### src/rtl/payload_match_reporter.sv
// Snapshots engine match bits at end of payload and serialises each set bit
// as an (engine id, packet sequence) report over a valid/ready interface.
module payload_match_reporter #(
    parameter int NUM_ENGINES = 64,
    parameter int ID_W        = 6,
    parameter int SEQ_W       = 16,
    parameter int DROP_W      = 16
) (
    input  logic                   clk,
    input  logic                   rst,
    input  logic                   en,
    input  logic                   sod,
    input  logic                   eod,
    input  logic [NUM_ENGINES-1:0] match_in,
    output logic                   rpt_valid,
    input  logic                   rpt_ready,
    output logic [ID_W-1:0]        rpt_engine_id,
    output logic [SEQ_W-1:0]       rpt_seq,
    output logic                   rpt_last,
    output logic                   busy,
    output logic                   gap_err,
    output logic [DROP_W-1:0]      drop_cnt
);

    typedef enum logic [1:0] {
        IDLE = 2'd0,
        SNAP = 2'd1,
        EMIT = 2'd2
    } state_t;

    state_t                 state_q, state_d;
    logic [NUM_ENGINES-1:0] snap_q, snap_d;
    logic [SEQ_W-1:0]       seq_cnt_q, seq_cnt_d;
    logic [SEQ_W-1:0]       cur_seq_q, cur_seq_d;
    logic [DROP_W-1:0]      drop_q, drop_d;
    logic                   gap_q, gap_d;

    logic                   eod_ev;
    logic [NUM_ENGINES-1:0] snap_rest;
    logic [ID_W-1:0]        low_id;

    assign eod_ev    = en & eod;
    // snapshot with its lowest set bit removed
    assign snap_rest = snap_q & (snap_q - NUM_ENGINES'(1));

    always_comb begin
        low_id = '0;
        for (int i = NUM_ENGINES - 1; i >= 0; i--) begin
            if (snap_q[i]) low_id = ID_W'(i);
        end
    end

    always_comb begin
        state_d   = state_q;
        snap_d    = snap_q;
        seq_cnt_d = seq_cnt_q;
        cur_seq_d = cur_seq_q;
        drop_d    = drop_q;
        gap_d     = gap_q;

        // every packet consumes a sequence number, accepted or dropped
        if (eod_ev) seq_cnt_d = seq_cnt_q + SEQ_W'(1);

        unique case (state_q)
            IDLE: begin
                if (eod_ev) begin
                    cur_seq_d = seq_cnt_q;
                    state_d   = SNAP;
                end
            end
            SNAP: begin
                snap_d  = match_in;
                state_d = (match_in == '0) ? IDLE : EMIT;
                if (sod) gap_d = 1'b1;
            end
            EMIT: begin
                if (rpt_ready) begin
                    snap_d = snap_rest;
                    if (snap_rest == '0) state_d = IDLE;
                end
            end
            default: state_d = IDLE;
        endcase

        if (eod_ev && state_q != IDLE && drop_q != '1)
            drop_d = drop_q + DROP_W'(1);
    end

    always_ff @(posedge clk or posedge rst) begin
        if (rst) begin
            state_q   <= IDLE;
            snap_q    <= '0;
            seq_cnt_q <= '0;
            cur_seq_q <= '0;
            drop_q    <= '0;
            gap_q     <= 1'b0;
        end else begin
            state_q   <= state_d;
            snap_q    <= snap_d;
            seq_cnt_q <= seq_cnt_d;
            cur_seq_q <= cur_seq_d;
            drop_q    <= drop_d;
            gap_q     <= gap_d;
        end
    end

    assign rpt_valid     = (state_q == EMIT);
    assign rpt_engine_id = low_id;
    assign rpt_seq       = cur_seq_q;
    assign rpt_last      = rpt_valid && (snap_rest == '0);
    assign busy          = (state_q != IDLE);
    assign gap_err       = gap_q;
    assign drop_cnt      = drop_q;

endmodule

### config.mk
export PLATFORM = asap7
export DESIGN_NAME = payload_match_reporter
export DESIGN_NICKNAME = d
export VERILOG_FILES = /design/src/rtl/payload_match_reporter.sv
export SDC_FILE = /design/constraint.sdc
export NUM_CORES = 1
export LEC_CHECK = 0
export ABC_AREA = 1
export BUFFER_PORTS_ARGS = -buffer_cell BUFx2_ASAP7_75t_R
export CORE_UTILIZATION = 40
export CORNER = TC
export CTS_CLUSTER_SIZE = 14
export DETAILED_ROUTE_END_ITERATION = 10
export HOLD_SLACK_MARGIN = 3.0
export MAX_ROUTING_LAYER = M5
export PLACE_DENSITY_LB_ADDON = 0.3
export SYNTH_ARGS = -nofsm -noshare
export SYNTH_HDL_FRONTEND = slang
export SYNTH_SLANG_ARGS = --single-unit
export TNS_END_PERCENT = 10
### constraint.sdc
# times in ps, capacitances in fF
create_clock -name clk -period 580 [get_ports clk]
set_input_delay 29 -clock clk [delete_from_list [all_inputs] [get_ports clk]]
set_output_delay 29 -clock clk [all_outputs]
set_load 2 [all_outputs]
### asap7_excerpts/config.mk
# From asap7/config.mk (excerpt)
# The design's config.mk overrides what is set with ?=.
export DONT_USE_CELLS          = *x1p*_ASAP7* *xp*_ASAP7*
export DONT_USE_CELLS          += SDF* ICG*
export IO_PLACER_H             ?= M4
export IO_PLACER_V             ?= M5
export MIN_ROUTING_LAYER       ?= M2
export MIN_CLK_ROUTING_LAYER   ?= M4
export MAX_ROUTING_LAYER       ?= M7
### asap7_excerpts/tech.lef
# From asap7/lef/asap7_tech_1x_201209.lef (excerpt)
LAYER M2
  TYPE ROUTING ;
  DIRECTION HORIZONTAL ;
  WIDTH 0.018 ;
  PITCH 0.045 0.036 ;
END M2
LAYER M3
  TYPE ROUTING ;
  DIRECTION VERTICAL ;
  PITCH 0.036 ;
  WIDTH 0.018 ;
END M3
LAYER M4
  TYPE ROUTING ;
  DIRECTION HORIZONTAL ;
  PITCH 0.048 ;
  WIDTH 0.024 ;
END M4
LAYER M5
  TYPE ROUTING ;
  DIRECTION VERTICAL ;
  PITCH 0.048 ;
  WIDTH 0.024 ;
END M5
LAYER M6
  TYPE ROUTING ;
  DIRECTION HORIZONTAL ;
  PITCH 0.064 ;
  WIDTH 0.032 ;
END M6
LAYER M7
  TYPE ROUTING ;
  DIRECTION VERTICAL ;
  PITCH 0.064 ;
  WIDTH 0.032 ;
  TYPE ROUTING ;
  DIRECTION VERTICAL ;
END M7
# From asap7/lef/asap7sc7p5t_28_R_1x_220121a.lef (excerpt)
SITE asap7sc7p5t
  CLASS CORE ;
  SIZE 0.054 BY 0.270 ;
END asap7sc7p5t
### asap7_excerpts/setRC.tcl
# From asap7/setRC.tcl (excerpt)
# kohm/um and fF/um, for estimates until the routed wires are extracted.
set_layer_rc -layer M2 -resistance 4.62311E-02 -capacitance 1.84542E-01
set_layer_rc -layer M3 -resistance 3.63251E-02 -capacitance 1.53955E-01
set_layer_rc -layer M4 -resistance 2.03083E-02 -capacitance 1.89434E-01
set_layer_rc -layer M5 -resistance 1.93005E-02 -capacitance 1.71593E-01
set_layer_rc -layer M6 -resistance 1.18619E-02 -capacitance 1.76146E-01
set_layer_rc -layer M7 -resistance 1.25311E-02 -capacitance 1.47030E-01
set_wire_rc -signal -resistance 3.23151E-02 -capacitance 1.73323E-01
set_wire_rc -clock -resistance 5.13971E-02 -capacitance 1.44549E-01
### asap7_excerpts/cells.lib
/* An excerpt, not the whole library; the values are those that the flow read. Cells: for some kinds
   of gate, the type with the most total area after synthesis of run 1. It also covers part of the
   worst setup path after synthesis of run 1. Delay tables are given for some arcs of that path, cut
   to the rows and columns near its slews and loads. Further tables are examples, with their first
   few index points only. Units and nominal conditions, the same in each file, are given once.
   Everything else is left out. */
/* asap7/lib/NLDM/asap7sc7p5t_AO_RVT_TT_nldm_211120.lib.gz */
library (asap7sc7p5t_AO_RVT_TT_nldm_211120) {
  delay_model : table_lookup;
  capacitive_load_unit (1,ff);
  leakage_power_unit : "1pW";
  time_unit : "1ps";
  voltage_unit : "1V";
  nom_temperature : 25;
  nom_voltage : 0.7;
  operating_conditions (PVT_0P7V_25C) {
    process : 1;
    temperature : 25;
    voltage : 0.7;
  }
  lu_table_template (delay_template_7x7_x1) {
    variable_1 : input_net_transition;
    variable_2 : total_output_net_capacitance;
  }
  cell (AO21x1_ASAP7_75t_R) {
    area : 0.08748;
    leakage_power () {
      value : 121.333;
    }
    pin (Y) {
      direction : output;
      function : "(A1 * A2) + (B)";
      max_capacitance : 46.08;
    }
    pin (A1) {
      direction : input;
      capacitance : 0.556025;
      rise_capacitance : 0.556025;
      fall_capacitance : 0.547479;
    }
    pin (A2) {
      direction : input;
      capacitance : 0.57002;
      rise_capacitance : 0.57002;
      fall_capacitance : 0.56961;
    }
    pin (B) {
      direction : input;
      capacitance : 0.570737;
      rise_capacitance : 0.56451;
      fall_capacitance : 0.570737;
    }
  }
  cell (AOI21x1_ASAP7_75t_R) {
    area : 0.11664;
    pin (Y) {
      direction : output;
      function : "(!A1 * !B) + (!A2 * !B)";
      max_capacitance : 23.04;
      timing () {
        related_pin : "A2";
        timing_sense : negative_unate;
        timing_type : combinational;
        cell_fall (delay_template_7x7_x1) {
          index_1 ("5, 10, 20, 40");
          index_2 ("0.72, 1.44, 2.88, 5.76");
          values ( \
            "7.811, 9.91174, 14.0489, 22.2616", \
            "9.02455, 11.1392, 15.2868, 23.5011", \
            "10.9649, 13.3614, 17.7008, 25.9404", \
            "13.8808, 16.7794, 21.8327, 30.7354" \
          );
        }
      }
    }
    pin (A1) {
      direction : input;
      capacitance : 1.11252;
      rise_capacitance : 1.09883;
      fall_capacitance : 1.11252;
    }
    pin (A2) {
      direction : input;
      capacitance : 0.963289;
      rise_capacitance : 0.963289;
      fall_capacitance : 0.962465;
    }
    pin (B) {
      direction : input;
      capacitance : 1.13437;
      rise_capacitance : 1.13437;
      fall_capacitance : 1.1324;
    }
  }
}
/* asap7/lib/NLDM/asap7sc7p5t_INVBUF_RVT_TT_nldm_220122.lib.gz */
library (asap7sc7p5t_INVBUF_RVT_TT_nldm_211120) {
  cell (INVx1_ASAP7_75t_R) {
    area : 0.04374;
    leakage_power () {
      value : 51.1588;
    }
    pin (Y) {
      direction : output;
      function : "!A";
      max_capacitance : 46.08;
    }
    pin (A) {
      direction : input;
      capacitance : 0.619928;
      rise_capacitance : 0.619928;
      fall_capacitance : 0.619647;
    }
  }
}
/* asap7/lib/NLDM/asap7sc7p5t_OA_RVT_TT_nldm_211120.lib.gz */
library (asap7sc7p5t_OA_RVT_TT_nldm_211120) {
  lu_table_template (delay_template_7x7_x1) {
    variable_1 : input_net_transition;
    variable_2 : total_output_net_capacitance;
  }
  cell (OAI21x1_ASAP7_75t_R) {
    area : 0.11664;
    leakage_power () {
      value : 140.085;
    }
    pin (Y) {
      direction : output;
      function : "(!A1 * !A2) + (!B)";
      max_capacitance : 46.08;
      timing () {
        related_pin : "A2";
        timing_sense : negative_unate;
        timing_type : combinational;
        cell_rise (delay_template_7x7_x1) {
          index_1 ("5, 10, 20, 40");
          index_2 ("0.72, 1.44, 2.88");
          values ( \
            "10.3322, 13.1683, 18.7966", \
            "11.6909, 14.5349, 20.1832", \
            "14.1583, 17.2087, 22.8561", \
            "17.7709, 21.4119, 27.9083" \
          );
        }
      }
    }
    pin (A1) {
      direction : input;
      capacitance : 1.1124;
      rise_capacitance : 1.1124;
      fall_capacitance : 1.09705;
    }
    pin (A2) {
      direction : input;
      capacitance : 0.952497;
      rise_capacitance : 0.952497;
      fall_capacitance : 0.952422;
    }
    pin (B) {
      direction : input;
      capacitance : 1.25069;
      rise_capacitance : 1.24855;
      fall_capacitance : 1.25069;
    }
  }
}
/* asap7/lib/NLDM/asap7sc7p5t_SEQ_RVT_TT_nldm_220123.lib */
library (asap7sc7p5t_SEQ_RVT_TT_nldm_220123) {
  lu_table_template (delay_template_7x7) {
    variable_1 : input_net_transition;
    variable_2 : total_output_net_capacitance;
  }
  power_lut_template (passive_power_template_7x1) {
    variable_1 : input_transition_time;
  }
  cell (DFFASRHQNx1_ASAP7_75t_R) {
    area : 0.37908;
    leakage_power () {
      value : 288.555;
    }
    pin (QN) {
      direction : output;
      function : "IQN";
      max_capacitance : 46.08;
      timing () {
        related_pin : "CLK";
        timing_sense : non_unate;
        timing_type : rising_edge;
        cell_fall (delay_template_7x7) {
          index_1 ("5, 10");
          index_2 ("2.88, 5.76");
          values ( \
            "67.2161, 80.6453", \
            "68.9454, 82.3745" \
          );
        }
      }
    }
    pin (CLK) {
      direction : input;
      capacitance : 0.462899;
      rise_capacitance : 0.462899;
      fall_capacitance : 0.461096;
      internal_power () {
        when : "(!D * !RESETN * !SETN * !QN)";
        rise_power (passive_power_template_7x1) {
          index_1 ("5, 10");
          values ( \
            "0.267014, 0.264108" \
          );
        }
      }
    }
    pin (D) {
      direction : input;
      capacitance : 0.561679;
      rise_capacitance : 0.561679;
      fall_capacitance : 0.558755;
    }
    pin (RESETN) {
      direction : input;
      capacitance : 0.73979;
      rise_capacitance : 0.73979;
      fall_capacitance : 0.737324;
    }
    pin (SETN) {
      direction : input;
      capacitance : 1.07945;
      rise_capacitance : 1.07724;
      fall_capacitance : 1.07945;
    }
    ff (IQN,IQNN) {
      clear : "!SETN";
      clocked_on : "CLK";
      next_state : "!D";
      preset : "!RESETN";
    }
  }
}
/* asap7/lib/NLDM/asap7sc7p5t_SIMPLE_RVT_TT_nldm_211120.lib.gz */
library (asap7sc7p5t_SIMPLE_RVT_TT_nldm_211120) {
  lu_table_template (delay_template_7x7_x1) {
    variable_1 : input_net_transition;
    variable_2 : total_output_net_capacitance;
  }
  cell (NAND2x1_ASAP7_75t_R) {
    area : 0.08748;
    pin (Y) {
      direction : output;
      function : "(!A) + (!B)";
      max_capacitance : 46.08;
      timing () {
        related_pin : "A";
        timing_sense : negative_unate;
        timing_type : combinational;
        cell_rise (delay_template_7x7_x1) {
          index_1 ("40, 80");
          index_2 ("0.72, 1.44, 2.88");
          values ( \
            "21.3315, 25.3203, 32.1452", \
            "29.1912, 34.8475, 43.9521" \
          );
        }
      }
    }
    pin (A) {
      direction : input;
      capacitance : 0.990183;
      rise_capacitance : 0.990183;
      fall_capacitance : 0.953971;
    }
    pin (B) {
      direction : input;
      capacitance : 0.990331;
      rise_capacitance : 0.988843;
      fall_capacitance : 0.990331;
    }
  }
}
# Use of the excerpt's cells after synthesis of run 1
# cell_type n total_area_um2
set synth_cells_by_type {}
lappend synth_cells_by_type {DFFASRHQNx1 115 43.594}
lappend synth_cells_by_type {AO21x1 154 13.472}
lappend synth_cells_by_type {OAI21x1 83 9.681}
lappend synth_cells_by_type {INVx1 146 6.386}
lappend synth_cells_by_type {NAND2x1 40 3.499}
lappend synth_cells_by_type {AOI21x1 27 3.149}
lappend synth_cells_by_type {{types not in the excerpt (28)} 296 30.224}
lappend synth_cells_by_type {total 861 110.006}

# Slew, load and delay along the worst setup path after synthesis of run 1
# No wires, ideal clock.
dict set report synth_path_start {
  path_type {reg-to-output}
  launch_clk_at_ps 0.0
}
# cell_type pins edges input_transition_ps output_load_fF arc_delay_ps
set synth_arcs {}
lappend synth_arcs {DFFASRHQNx1 {CLK to QN} {rise to fall} 0.0 3.60 68.8}
lappend synth_arcs {NAND2x1 {A to Y} {fall to rise} 42.7 0.96 23.3}
lappend synth_arcs {AOI21x1 {A2 to Y} {rise to fall} 23.5 0.95 12.3}
lappend synth_arcs {OAI21x1 {A2 to Y} {fall to rise} 19.1 0.96 15.0}
lappend synth_arcs {AOI21x1 {A2 to Y} {rise to fall} 18.2 0.95 11.4}
lappend synth_arcs {OAI21x1 {A2 to Y} {fall to rise} 19.1 0.96 15.0}
lappend synth_arcs {AOI21x1 {A2 to Y} {rise to fall} 18.4 0.95 11.4}
lappend synth_arcs {OAI21x1 {A2 to Y} {fall to rise} 19.1 0.96 15.0}
lappend synth_arcs {AOI21x1 {A2 to Y} {rise to fall} 19.0 0.95 11.5}
lappend synth_arcs {OAI21x1 {A2 to Y} {fall to rise} 19.1 0.96 15.0}
lappend synth_arcs {AOI21x1 {A2 to Y} {rise to fall} 18.4 0.95 11.4}
lappend synth_arcs {OAI21x1 {A2 to Y} {fall to rise} 19.1 0.96 15.0}
lappend synth_arcs {{(+9 left out)} n/a n/a n/a n/a n/a}
lappend synth_arcs {OAI21x1 {A2 to Y} {fall to rise} 19.1 0.96 15.0}
lappend synth_arcs {AOI21x1 {A2 to Y} {rise to fall} 18.4 0.95 11.4}
lappend synth_arcs {OAI21x1 {A2 to Y} {fall to rise} 19.1 0.96 15.0}
lappend synth_arcs {AOI21x1 {A2 to Y} {rise to fall} 18.3 0.95 11.4}
lappend synth_arcs {OAI21x1 {A2 to Y} {fall to rise} 21.8 0.96 15.5}
lappend synth_arcs {AOI21x1 {A2 to Y} {rise to fall} 18.4 0.95 11.4}
lappend synth_arcs {OAI21x1 {A2 to Y} {fall to rise} 19.8 0.96 15.1}
lappend synth_arcs {AOI21x1 {A2 to Y} {rise to fall} 18.4 0.95 11.4}
lappend synth_arcs {OAI21x1 {A2 to Y} {fall to rise} 20.5 0.96 15.3}
lappend synth_arcs {AOI21x1 {A2 to Y} {rise to fall} 18.9 0.95 11.5}
lappend synth_arcs {OAI21x1 {A2 to Y} {fall to rise} 19.1 0.96 15.0}
lappend synth_arcs {AOI21x1 {A2 to Y} {rise to fall} 18.4 2.00 14.7}
dict set report synth_capture {
  arrival_ps 504.7
  t_required_ps 551.0
  setup_slack_ps 46.3
}

==> results of run 1 <==
==> per-layer routing <==
metal / GRT usage [%] / vias to the layer above / wire (µm)
M7: - / - / 0
M6: - / 0 / 0
M5: 2.16 / 0 / 67
M4: 2.68 / 72 / 203
M3: 17.7 / 415 / 1220
M2: 20.6 / 4858 / 987
M1: - / 3451 / -
==> worst max-delay path: cells and delay by family (launching register included) <==
kind | cells | cell delay (ps)
AO/OA/AOI/OAI | 31 | 429
flip-flops | 1 | 65
AND/OR/NAND/NOR | 1 | 10
buffers and inverters | 2 | 34
==> cells by family (layout without fill, tap and decap cells) <==
kind of cell,count (synthesis),after routing
XOR/XNOR,25,25
AND/OR/NAND/NOR,220,220
buffers and inverters,185,415
flip-flops,115,115
AO/OA/AOI/OAI,315,315
other,1,115
==> how the worst min path moves through the flow <==
stage                       to  slack (ps)  cells after the start
global route        snap_q[62]           3                      5
finish              snap_q[45]           6                      6
detailed placement     gap_err          54                      2
floorplan              gap_err          36                      1
CTS                 snap_q[61]           3                      5
global placement       gap_err          53                      2
==> power breakdown <==
part	switching (W)	internal, W
Clock	0.000130	0.000146
Combinational	0.000428	0.000341
Sequential	0.0000939	0.000348
Total	0.000652	0.000835
==> synth_stat cells (2+ instances only) <==
cell type,instances,area share [%]
AO21x1,154,12
INVx1,146,5.8
DFFASRHQNx1,115,40
OAI21x1,83,8.8
AND2x2,57,4.5
AND3x1,40,3.2
NAND2x1,40,3.2
BUFx2,30,2.0
NOR2x1,30,2.4
AOI21x1,27,2.9
OA21x2,24,2.2
XOR2x2,24,3.5
AND5x1,17,1.8
AO22x1,15,1.8
OR4x1,14,1.3
AND4x1,11,1.0
OA211x2,6,0.64
AND2x4,3,0.40
BUFx4f,3,0.32
OAI22x1,3,0.40
OR5x1,3,0.32
INVx2,2,0.11
NOR2x2,2,0.27
OR3x1,2,0.16
==> state kept, by name, indices dropped and copies added, names as in the netlist <==
name	cells
drop_cnt	16
gap_err	1
rpt_seq	16
seq_cnt_q	16
snap_q	64
state_q	2
==> cells in the final DEF (no fill, tap or decap), types with 4 or more instances in the layout <==
cell,netlist,layout
AND3x1,40,37
AND3x4,1,4
AOI21x1,27,27
NAND2x1,40,40
DFFASRHQNx1,115,115
BUFx3,1,23
BUFx2,30,208
OAI21x1,83,83
AO22x1,15,15
OA211x2,6,6
OR4x1,14,14
XOR2x2,24,24
AND5x1,17,16
AND2x2,57,57
OA21x2,24,24
NOR2x1,30,30
INVx6,0,5
AO21x1,154,153
TIEHIx1,1,115
INVx1,146,144
AND4x1,11,11
BUFx10,0,17
==> layout make-up <==
cell class / instances / area (µm²)
clock buffers: 18 / 3.57
inverters: 149 / 6.62
repair buffers: 234 / 17.6
multi-input cells: 560 / 57.4
clock inverters: 14 / 2.52
fillers: 1472 / 132
well taps: 122 / 3.56
flip-flops and latches: 115 / 43.6
tie cells: 115 / 5.03
==> per-stage QoR <==
stage	instances	setup TNS, ps	cell area, µm²	util (%)
global route	1327	-152	140	51.4
global placement	1196	0	126	46.3
detailed placement	1196	0	126	46.3
floorplan	975	0	115	-
finish	1327	-99.2	140	51.4
CTS	1317	-101	139	51.1
==> what timing repair did <==
action / in CTS / in global routing
hold endpoints to repair: 121 / 30
hold buffers: 89 / 9
setup buffers: 0 / 1
endpoints found under the setup margin: 2 / 2
gates resized for setup: 7 / 1
==> flow_metrics.tcl, run 1 <==
set metrics [dict create \
    routedWlPerCell_um 1.87 \
    grt_pass1_vias 8231 \
    grt_pass1_wl_um 3960 \
    p_leak_nw 100 \
    first_pass_iters 4 \
    r2r_start "snap_q[0]" \
    yosys.area_share.simple_pct 18.7 \
    start_util_pct 40.4 \
    via_count 8796 \
    async_flop_share_pct 100 \
    ff2ff_path_depth 16 \
    drc_errors 0 \
    syn_inst 861 \
    skew_ps 10.6 \
    drtAntennaViolNets 0 \
    core_um2 272 \
    grt_max_degree 116 \
    hold_viol 0 \
    clk_latency_ps 89 \
    rows 61 \
    antenna_cells 0 \
    rsz0062_at_grt "true" \
    finalCriticalPeriod_ps 656 \
    status "finished, violations left" \
    numCtsBuffers 17 \
    clock_sinks 115 \
    clock_path_buffers 2 \
    crit_start "snap_q[63]" \
    final_net_count 1262 \
    syn2layout_area_growth_pct 27.2 \
    syn_avg_cell_area_um2 0.128 \
    synth_area_um2 110 \
    synthAdderAreaFrac_pct 0 \
    hold_slack_ps 5.68 \
    p_per_area_nw_per_um2 10600 \
    max_slew_margin_pct 13.3 \
    yosysWarnings 1 \
    gr-usage-all-layers_pct 11.5 \
    critPathLaunchType "flop" \
    setup_viol 2 \
    ys_seq_area_share_pct 39.6 \
    max_freq_mhz 1520 \
    peakVddDrop_mv 3.33 \
    htree_levels 4 \
    worstMarginPinSlew_ps 277 \
    cp_slowest_stage_delay_ps 65 \
    fin_crit_sh_pct 113 \
    hp-class "in -> reg" \
    overflow 0 \
    timing.reg2reg.setup_slack_ps 68 \
    worstHoldStart "match_in[45]" \
    violations "negative setup slack" \
    setup_slack_ps -76.1 \
    drv_slew 0 \
    crit_top_cell "AOI21x1" \
    synth_compound_area_share_pct 29.4 \
    r2r_end "state_q[1]" \
    hpwl_um 1790 \
    synth_ff_type "DFFASRHQNx1" \
    maxCapViolCount 0 \
    dieWidth_um 18.6 \
    path_max_fanout 2 \
    synth_xor_area_share_pct 3.64 \
    path_class "reg -> out" \
    viasPerCell 6.63 \
    drt-total-wl_um 2480 \
    ys_types 34 \
    required_ps 551 \
    cp.arrival_ps 627 \
    clk_pin_slew_ps 17 \
    cp-end-kind "output pin" \
    cp-endpoint "rpt_engine_id[0]" \
    drive_gt1_share_pct 32.8 \
    gp_congestion 0.666 \
    cts_tree "built" \
    chipHeight_um 18.6 \
    ys_ff_latch 115 \
    numPortBuffers 111 \
    synth_comb_area_leader "compound AO/OA/AOI/OAI gates" \
    dieArea_um2 345 \
    drt_iter0_drc 179 \
    io_pins 112 \
    crit_path_top_delay_cell "DFFASRHQNx1" \
    total_power_w 0.00149 \
    post-place-ws_ps 11.2 \
    root_buffer "BUFx4" \
]
Power figures use the tool's default switching activity.
==> inputs of run 2 (changes only) <==
--- a/config.mk
+++ b/config.mk
@@ -5,9 +5,8 @@
 export SDC_FILE = /design/constraint.sdc
 export NUM_CORES = 1
 export LEC_CHECK = 0
-export ABC_AREA = 1
 export BUFFER_PORTS_ARGS = -buffer_cell BUFx2_ASAP7_75t_R
-export CORE_UTILIZATION = 40
+export CORE_UTILIZATION = 30
 export CORNER = TC
 export CTS_CLUSTER_SIZE = 14
 export DETAILED_ROUTE_END_ITERATION = 10
==> run 2 against run 1 <==
Net effect:
- largest power group unchanged
- clock power down 3%
- sequential share of layout area down 0.19 points
- critical path depth down 20
- the flow still finishes with violations (negative setup slack)
- global-route usage down 0.72 points
- power up 13%
- non-clock buffer count up 107
- die area up 23%
- synthesized cell count down 12%
- clock skew down 4.8 ps
- utilization down 10 points
==> flow_metrics.tcl, run 2 <==
set metrics [dict create \
    status "finished, violations left" \
    violations "negative setup slack" \
    async_flop_share_pct 100 \
    drt-total-wl_um 2870 \
    wl_m3_um 1410 \
    wl_m4_um 232 \
    synth_area_leader_cell "DFFASRHQNx1" \
    setup_viol 2 \
    placed_cells 1104 \
    via_count 9245 \
    final_cell_mix "301 x BUFx2, 115 x DFFASRHQNx1, 115 x TIEHIx1, 88 x INVx1, 82 x AO21x1" \
    io_pins 112 \
    ff_latch_area_um2 43.6 \
    crit_path_top_delay_cell "DFFASRHQNx1" \
    cp.arrival_ps 572 \
    grt_max_degree 68 \
    final_net_count 1257 \
    numPortBuffers 111 \
    p_switching_w 0.000679 \
    largest_reg_flops 64 \
    p_clk_share_pct 16.0 \
    r2r_start "snap_q[3]" \
    cp-end-kind "output pin" \
    root_buffer "BUFx4" \
    finalNonFillerCells 1336 \
    combPwrFrac_pct 55.0 \
    rsz0062_at_grt "true" \
    pwr-share-seq_pct 29.0 \
    cp_cell_sequence "AND4x2 -> AND3x4 -> AND4x1 -> AND4x2 -> AND3x4 -> AND3x4 -> OA21x2 -> OA211x2 -> AND4x1 -> OA211x2 -> AND5x1 -> AND4x1 -> AND2x2 -> BUFx3" \
    clk_latency_ps 86 \
    hold_slack_ps 8.38 \
    final_common_cell "BUFx2" \
    dpl-instance-area_um2 120 \
    synth.most_common_cell "DFFASRHQNx1" \
    fin_util_pct 41.4 \
    first_pass_iters 4 \
    finalCriticalPeriod_ps 601 \
    regMostFlops "snap_q" \
    synth_ff_type "DFFASRHQNx1" \
    fin_crit_sh_pct 104 \
    drc_errors 0 \
    p_int_w 0.000997 \
    gp_congestion 0.668 \
    hold_viol 0 \
    worstHoldStart "match_in[58]" \
    gr-usage-all-layers_pct 10.8 \
    synth_area_um2 104 \
    syn_inst 760 \
    drtAntennaViolNets 0 \
    clock_path_buffers 2 \
    setup_slack_ps -21.1 \
    critPathBufInv 1 \
    maxCapViolCount 0 \
    dieArea_um2 424 \
    syn2layout_area_growth_pct 35.7 \
    hpwl_um 2010 \
    synthTopCellsByArea "DFFASRHQNx1 42%, AO21x1 7.0%, OAI21x1 5.8%" \
    drive_gt1_share_pct 43.3 \
    required_ps 551 \
    cts_tree "built" \
    worstMarginPinSlew_ps 189 \
    antenna_cells 0 \
    path_max_fanout 4 \
    start_util_pct 30.5 \
    fill_cells 1798 \
    drv_slew 0 \
    clk_pin_slew_ps 16 \
    critPathLaunchType "flop" \
    yosysTopAreaCellShare_pct 42.0 \
    htree_levels 4 \
    clock_sinks 115 \
    finalSetupTns_ps -41.7 \
    core_um2 340 \
    ys_types 33 \
    grt_pass1_vias 8492 \
    overflow 0 \
    rows 68 \
    chipHeight_um 20.6 \
    grt_pass1_wl_um 4490 \
    drt_iter0_drc 226 \
    critPathTopFamily "simple AND/OR/NAND/NOR gates" \
    path_class "reg -> out" \
    ys_top_cells_by_count "115 x DFFASRHQNx1, 89 x INVx1, 83 x AO21x1" \
    cp_slowest_stage_delay_ps 59 \
    skew_ps 5.80 \
    max_freq_mhz 1660 \
    wl_m2_um 1130 \
    hp-class "in -> reg" \
    swShare_pct 40.5 \
    routedWlPerCell_um 2.15 \
    ys_ff_latch 115 \
    dieWidth_um 20.6 \
    yosysWarnings 1 \
    p_leak_nw 103 \
    numCtsBuffers 17 \
    crit_start "snap_q[3]" \
    viasPerCell 6.92 \
    max_slew_margin_pct 40.9 \
    multiInputGateArea_um2 53.1 \
    syn_avg_cell_area_um2 0.137 \
    ys_seq_area_share_pct 42.0 \
    fin_area_um2 141 \
    peakVddDrop_mv 2.93 \
    p_per_area_nw_per_um2 11900 \
]
## run 2: timing repair
action | 4_1_cts | 5_1_grt
setup endpoints to repair | 2 | 2
hold buffers | 187 | 5
pin swaps | 15 | 11
endpoints found under the hold margin | 118 | 8
setup buffers | 7 | 1
gates resized for setup | 12 | 0
## run 2: area by class of cell
class | instances | share of cell area, %
timing repair buffer | 341 | 18.2
clock buffer | 20 | 2.76
clock inverter | 12 | 1.13
tap | 136 | 2.82
tie | 115 | 3.57
inverter | 89 | 2.79
sequential | 115 | 31.0
multi-input combinational | 508 | 37.7
## run 2: cell families after synthesis
kind of cell / share of synthesized area, %
fa+ha+maj: 1.39
xor+xnor: 2.94
flops: 42.0
compound gates: 28.0
simple gates: 18.3
other cells: 0.0421
buf+inv: 7.28
## run 2: final timing paths
| check | to | slack, ps | cells after the start |
|---|---|---|---|
| max | rpt_last | -21 | 14 |
| min | snap_q[58] | 8 | 5 |
| max reg2reg | state_q[1] | 86 | 14 |
| min reg2reg | drop_cnt[15] | 61 | 1 |
| max in group asynchronous | snap_q[49] | 439 | 6 |
| min in group asynchronous | drop_cnt[10] | 14 | 5 |
## run 2: worst reg2reg max path: stages (launching register included)
cell and delay, ps:
DFFASRHQNx1 59, AND4x2 48, AND3x4 32, AND4x1 32, AND4x2 41, AND3x4 29, AND3x4 28, OA21x2 20
OA211x2 26, AND4x1 28, OA211x2 28, AND5x1 36, AND4x1 37, AOI21x1 12, AO21x2 30
## run 2: layer usage
layer  share of wire (%)  track usage (%)
M7                     0                -
M6                     0                -
M5                   3.4             2.69
M4                   8.1             2.38
M3                    49             16.3
M2                    39             19.2
## run 2: power by group through the flow
stage,clock network [W],logic (W),registers [W]
after floorplan,0,0.000704,0.000463
after global placement,0,0.000826,0.000491
after detailed placement,0,0.000827,0.000490
after CTS,0.000272,0.000918,0.000485
after global routing,0.000281,0.000965,0.000495
final,0.000268,0.000922,0.000486
## run 2: per-stage QoR
stage / worst slack, ps / power (W)
2_1_floorplan: 20.0 / 0.00117
3_3_place_gp: 33.0 / 0.00132
3_5_place_dp: 23.8 / 0.00132
4_1_cts: -27.2 / 0.00168
5_1_grt: -38.6 / 0.00174
6_report: -21.1 / 0.00168
==> inputs of run 3 (changes only) <==
--- a/config.mk
+++ b/config.mk
@@ -5,6 +5,7 @@
 export SDC_FILE = /design/constraint.sdc
 export NUM_CORES = 1
 export LEC_CHECK = 0
+export ABC_AREA = 1
 export BUFFER_PORTS_ARGS = -buffer_cell BUFx2_ASAP7_75t_R
 export CORE_UTILIZATION = 30
 export CORNER = TC
==> run 3 against run 2 <==
Net effect:
- worst setup slack got worse by 53 ps
- critical endpoint is now rpt_engine_id[0]
- sequential power decreased by 9.3%
- count of clock-buffer cells in the layout unchanged
- clock power decreased by 2%
- the run still ends with negative setup slack unresolved
- routed wire length decreased by 7.0%
- die area increased by 5.4%
- combinational power decreased by 16%
- via count decreased by 4.8%
- clock skew about the same
- register-to-register slack got worse by 29 ps
- sequential share of layout area increased by 0.093 points
- utilization decreased by 2.5 points
==> flow_metrics.tcl, run 3 (synthesized netlist as in run 1, its figures left out) <==
set metrics [dict create \
    status "finished, violations left" \
    violations "negative setup slack" \
    worstMarginPinSlew_ps 184 \
    cp.arrival_ps 625 \
    fill_cells 1847 \
    syn2layout_area_growth_pct 27.6 \
    via_count 8805 \
    dieWidth_um 21.1 \
    post-place-ws_ps 11.8 \
    grt_pass1_wl_um 4280 \
    grt_pass1_vias 8612 \
    fin_area_um2 140 \
    clock_path_buffers 2 \
    setup_slack_ps -73.8 \
    required_ps 551 \
    p_leak_nw 101 \
    fin_crit_sh_pct 113 \
    io_pins 112 \
    max_slew_margin_pct 42.6 \
    clk_latency_ps 85 \
    clock_sinks 115 \
    dpl-instance-area_um2 127 \
    path_max_fanout 2 \
    max_freq_mhz 1530 \
    finalCriticalPeriod_ps 654 \
    rsz0062_at_grt "true" \
    grt_max_degree 91 \
    largest_reg_flops 64 \
    overflow 0 \
    gr-usage-all-layers_pct 9.59 \
    drv_slew 0 \
    drt_iter0_drc 209 \
    setup_viol 2 \
    maxCapViolCount 0 \
    drt-total-wl_um 2670 \
    htree_levels 4 \
    crit_top_cell "AOI21x1" \
    skew_ps 5.83 \
    first_pass_iters 3 \
    hp-class "in -> async" \
    dieArea_um2 447 \
    final_common_cell "BUFx2" \
    cp_slowest_stage_delay_ps 64 \
    root_buffer "BUFx4" \
    viasPerCell 6.51 \
    hold_viol 0 \
    drc_errors 0 \
    hpwl_um 1940 \
    regMostFlops "snap_q" \
    gp_congestion 0.611 \
    combPwrFrac_pct 52.5 \
    p_clk_share_pct 17.7 \
    chipHeight_um 21.1 \
    numPortBuffers 111 \
    swShare_pct 43.3 \
    clk_pin_slew_ps 16 \
    routedWlPerCell_um 1.97 \
    cts_tree "built" \
    path_class "reg -> out" \
    drive_gt1_share_pct 33.2 \
    numCtsBuffers 17 \
    p_int_w 0.000839 \
    peakVddDrop_mv 2.74 \
    core_um2 361 \
    crit_path_top_delay_cell "DFFASRHQNx1" \
    drtAntennaViolNets 0 \
    cp-end-kind "output pin" \
    final_cell_mix "217 x BUFx2, 153 x AO21x1, 144 x INVx1, 115 x DFFASRHQNx1, 115 x TIEHIx1" \
    pwr-share-seq_pct 29.8 \
    p_switching_w 0.000640 \
    p_per_area_nw_per_um2 10500 \
    final_net_count 1270 \
    rows 70 \
    start_util_pct 30.4 \
    critPathLaunchType "flop" \
    antenna_cells 0 \
]
## run 3: repair_timing
item                       CTS  global route
setup endpoints to repair    2             2
pin swaps                    0             0
hold buffers               102             4
hold endpoints to repair   115             4
setup buffers                0             0
gates resized for setup      6             1
## run 3: path summary, 6_finish.rpt
check | end | cells after the start | slack (ps) | from
min in group clk | snap_q[30] | 6 | 11 | match_in[30]
max | rpt_engine_id[0] | 34 | -74 | snap_q[63]
max in group asynchronous | snap_q[18] | 5 | 427 | rst
max reg2reg | state_q[1] | 17 | 57 | snap_q[4]
min | drop_cnt[4] | 4 | 2 | rst
min reg2reg | seq_cnt_q[10] | 1 | 59 | seq_cnt_q[10]
## run 3: cell type report
type | instances | area, µm² | area share, %
multi-input cells | 560 | 57.4 | 40.9
tie cells | 115 | 5.03 | 3.58
flip-flops and latches | 115 | 43.6 | 31.1
clock buffers | 20 | 3.82 | 2.72
well taps | 140 | 4.08 | 2.91
inverters | 149 | 6.62 | 4.72
clock inverters | 12 | 1.59 | 1.13
repair buffers | 242 | 18.2 | 13.0
## run 3: routing by layer
metal	global-route usage [%]	part of all wire [%]	wire length [µm]
M4	2.33	6.6	175
M6	-	0	0
M7	-	0	0
M2	16.9	42	1110
M3	15.1	49	1320
M5	1.58	2.2	60
## run 3: through the flow
stage	power, W	TNS, ps	util, %	cells	hold WS (ps)
floorplan	0.00107	0	-	975	36.2
global placement	0.00120	0	35.1	1215	52.6
detailed placement	0.00121	0	35.1	1215	52.9
CTS	0.00149	-111	38.7	1349	3.45
global route	0.00154	-157	38.9	1353	3.56
finish	0.00148	-97.1	38.9	1353	1.59
## run 3: power groups by stage
stage                     combinational, W  clock (W)  sequential (W)
after global placement            0.000760          0        0.000444
final                             0.000777   0.000262        0.000441
after floorplan                   0.000627          0        0.000446
after CTS                         0.000781   0.000267        0.000441
after global routing              0.000821   0.000275        0.000448
after detailed placement          0.000763          0        0.000444
## run 3: critical path, delay by kind of cell (launching register included)
family | cells | cell delay (ps)
simple gates | 1 | 11
buf+inv | 2 | 34
compound gates | 31 | 427
flops | 1 | 64
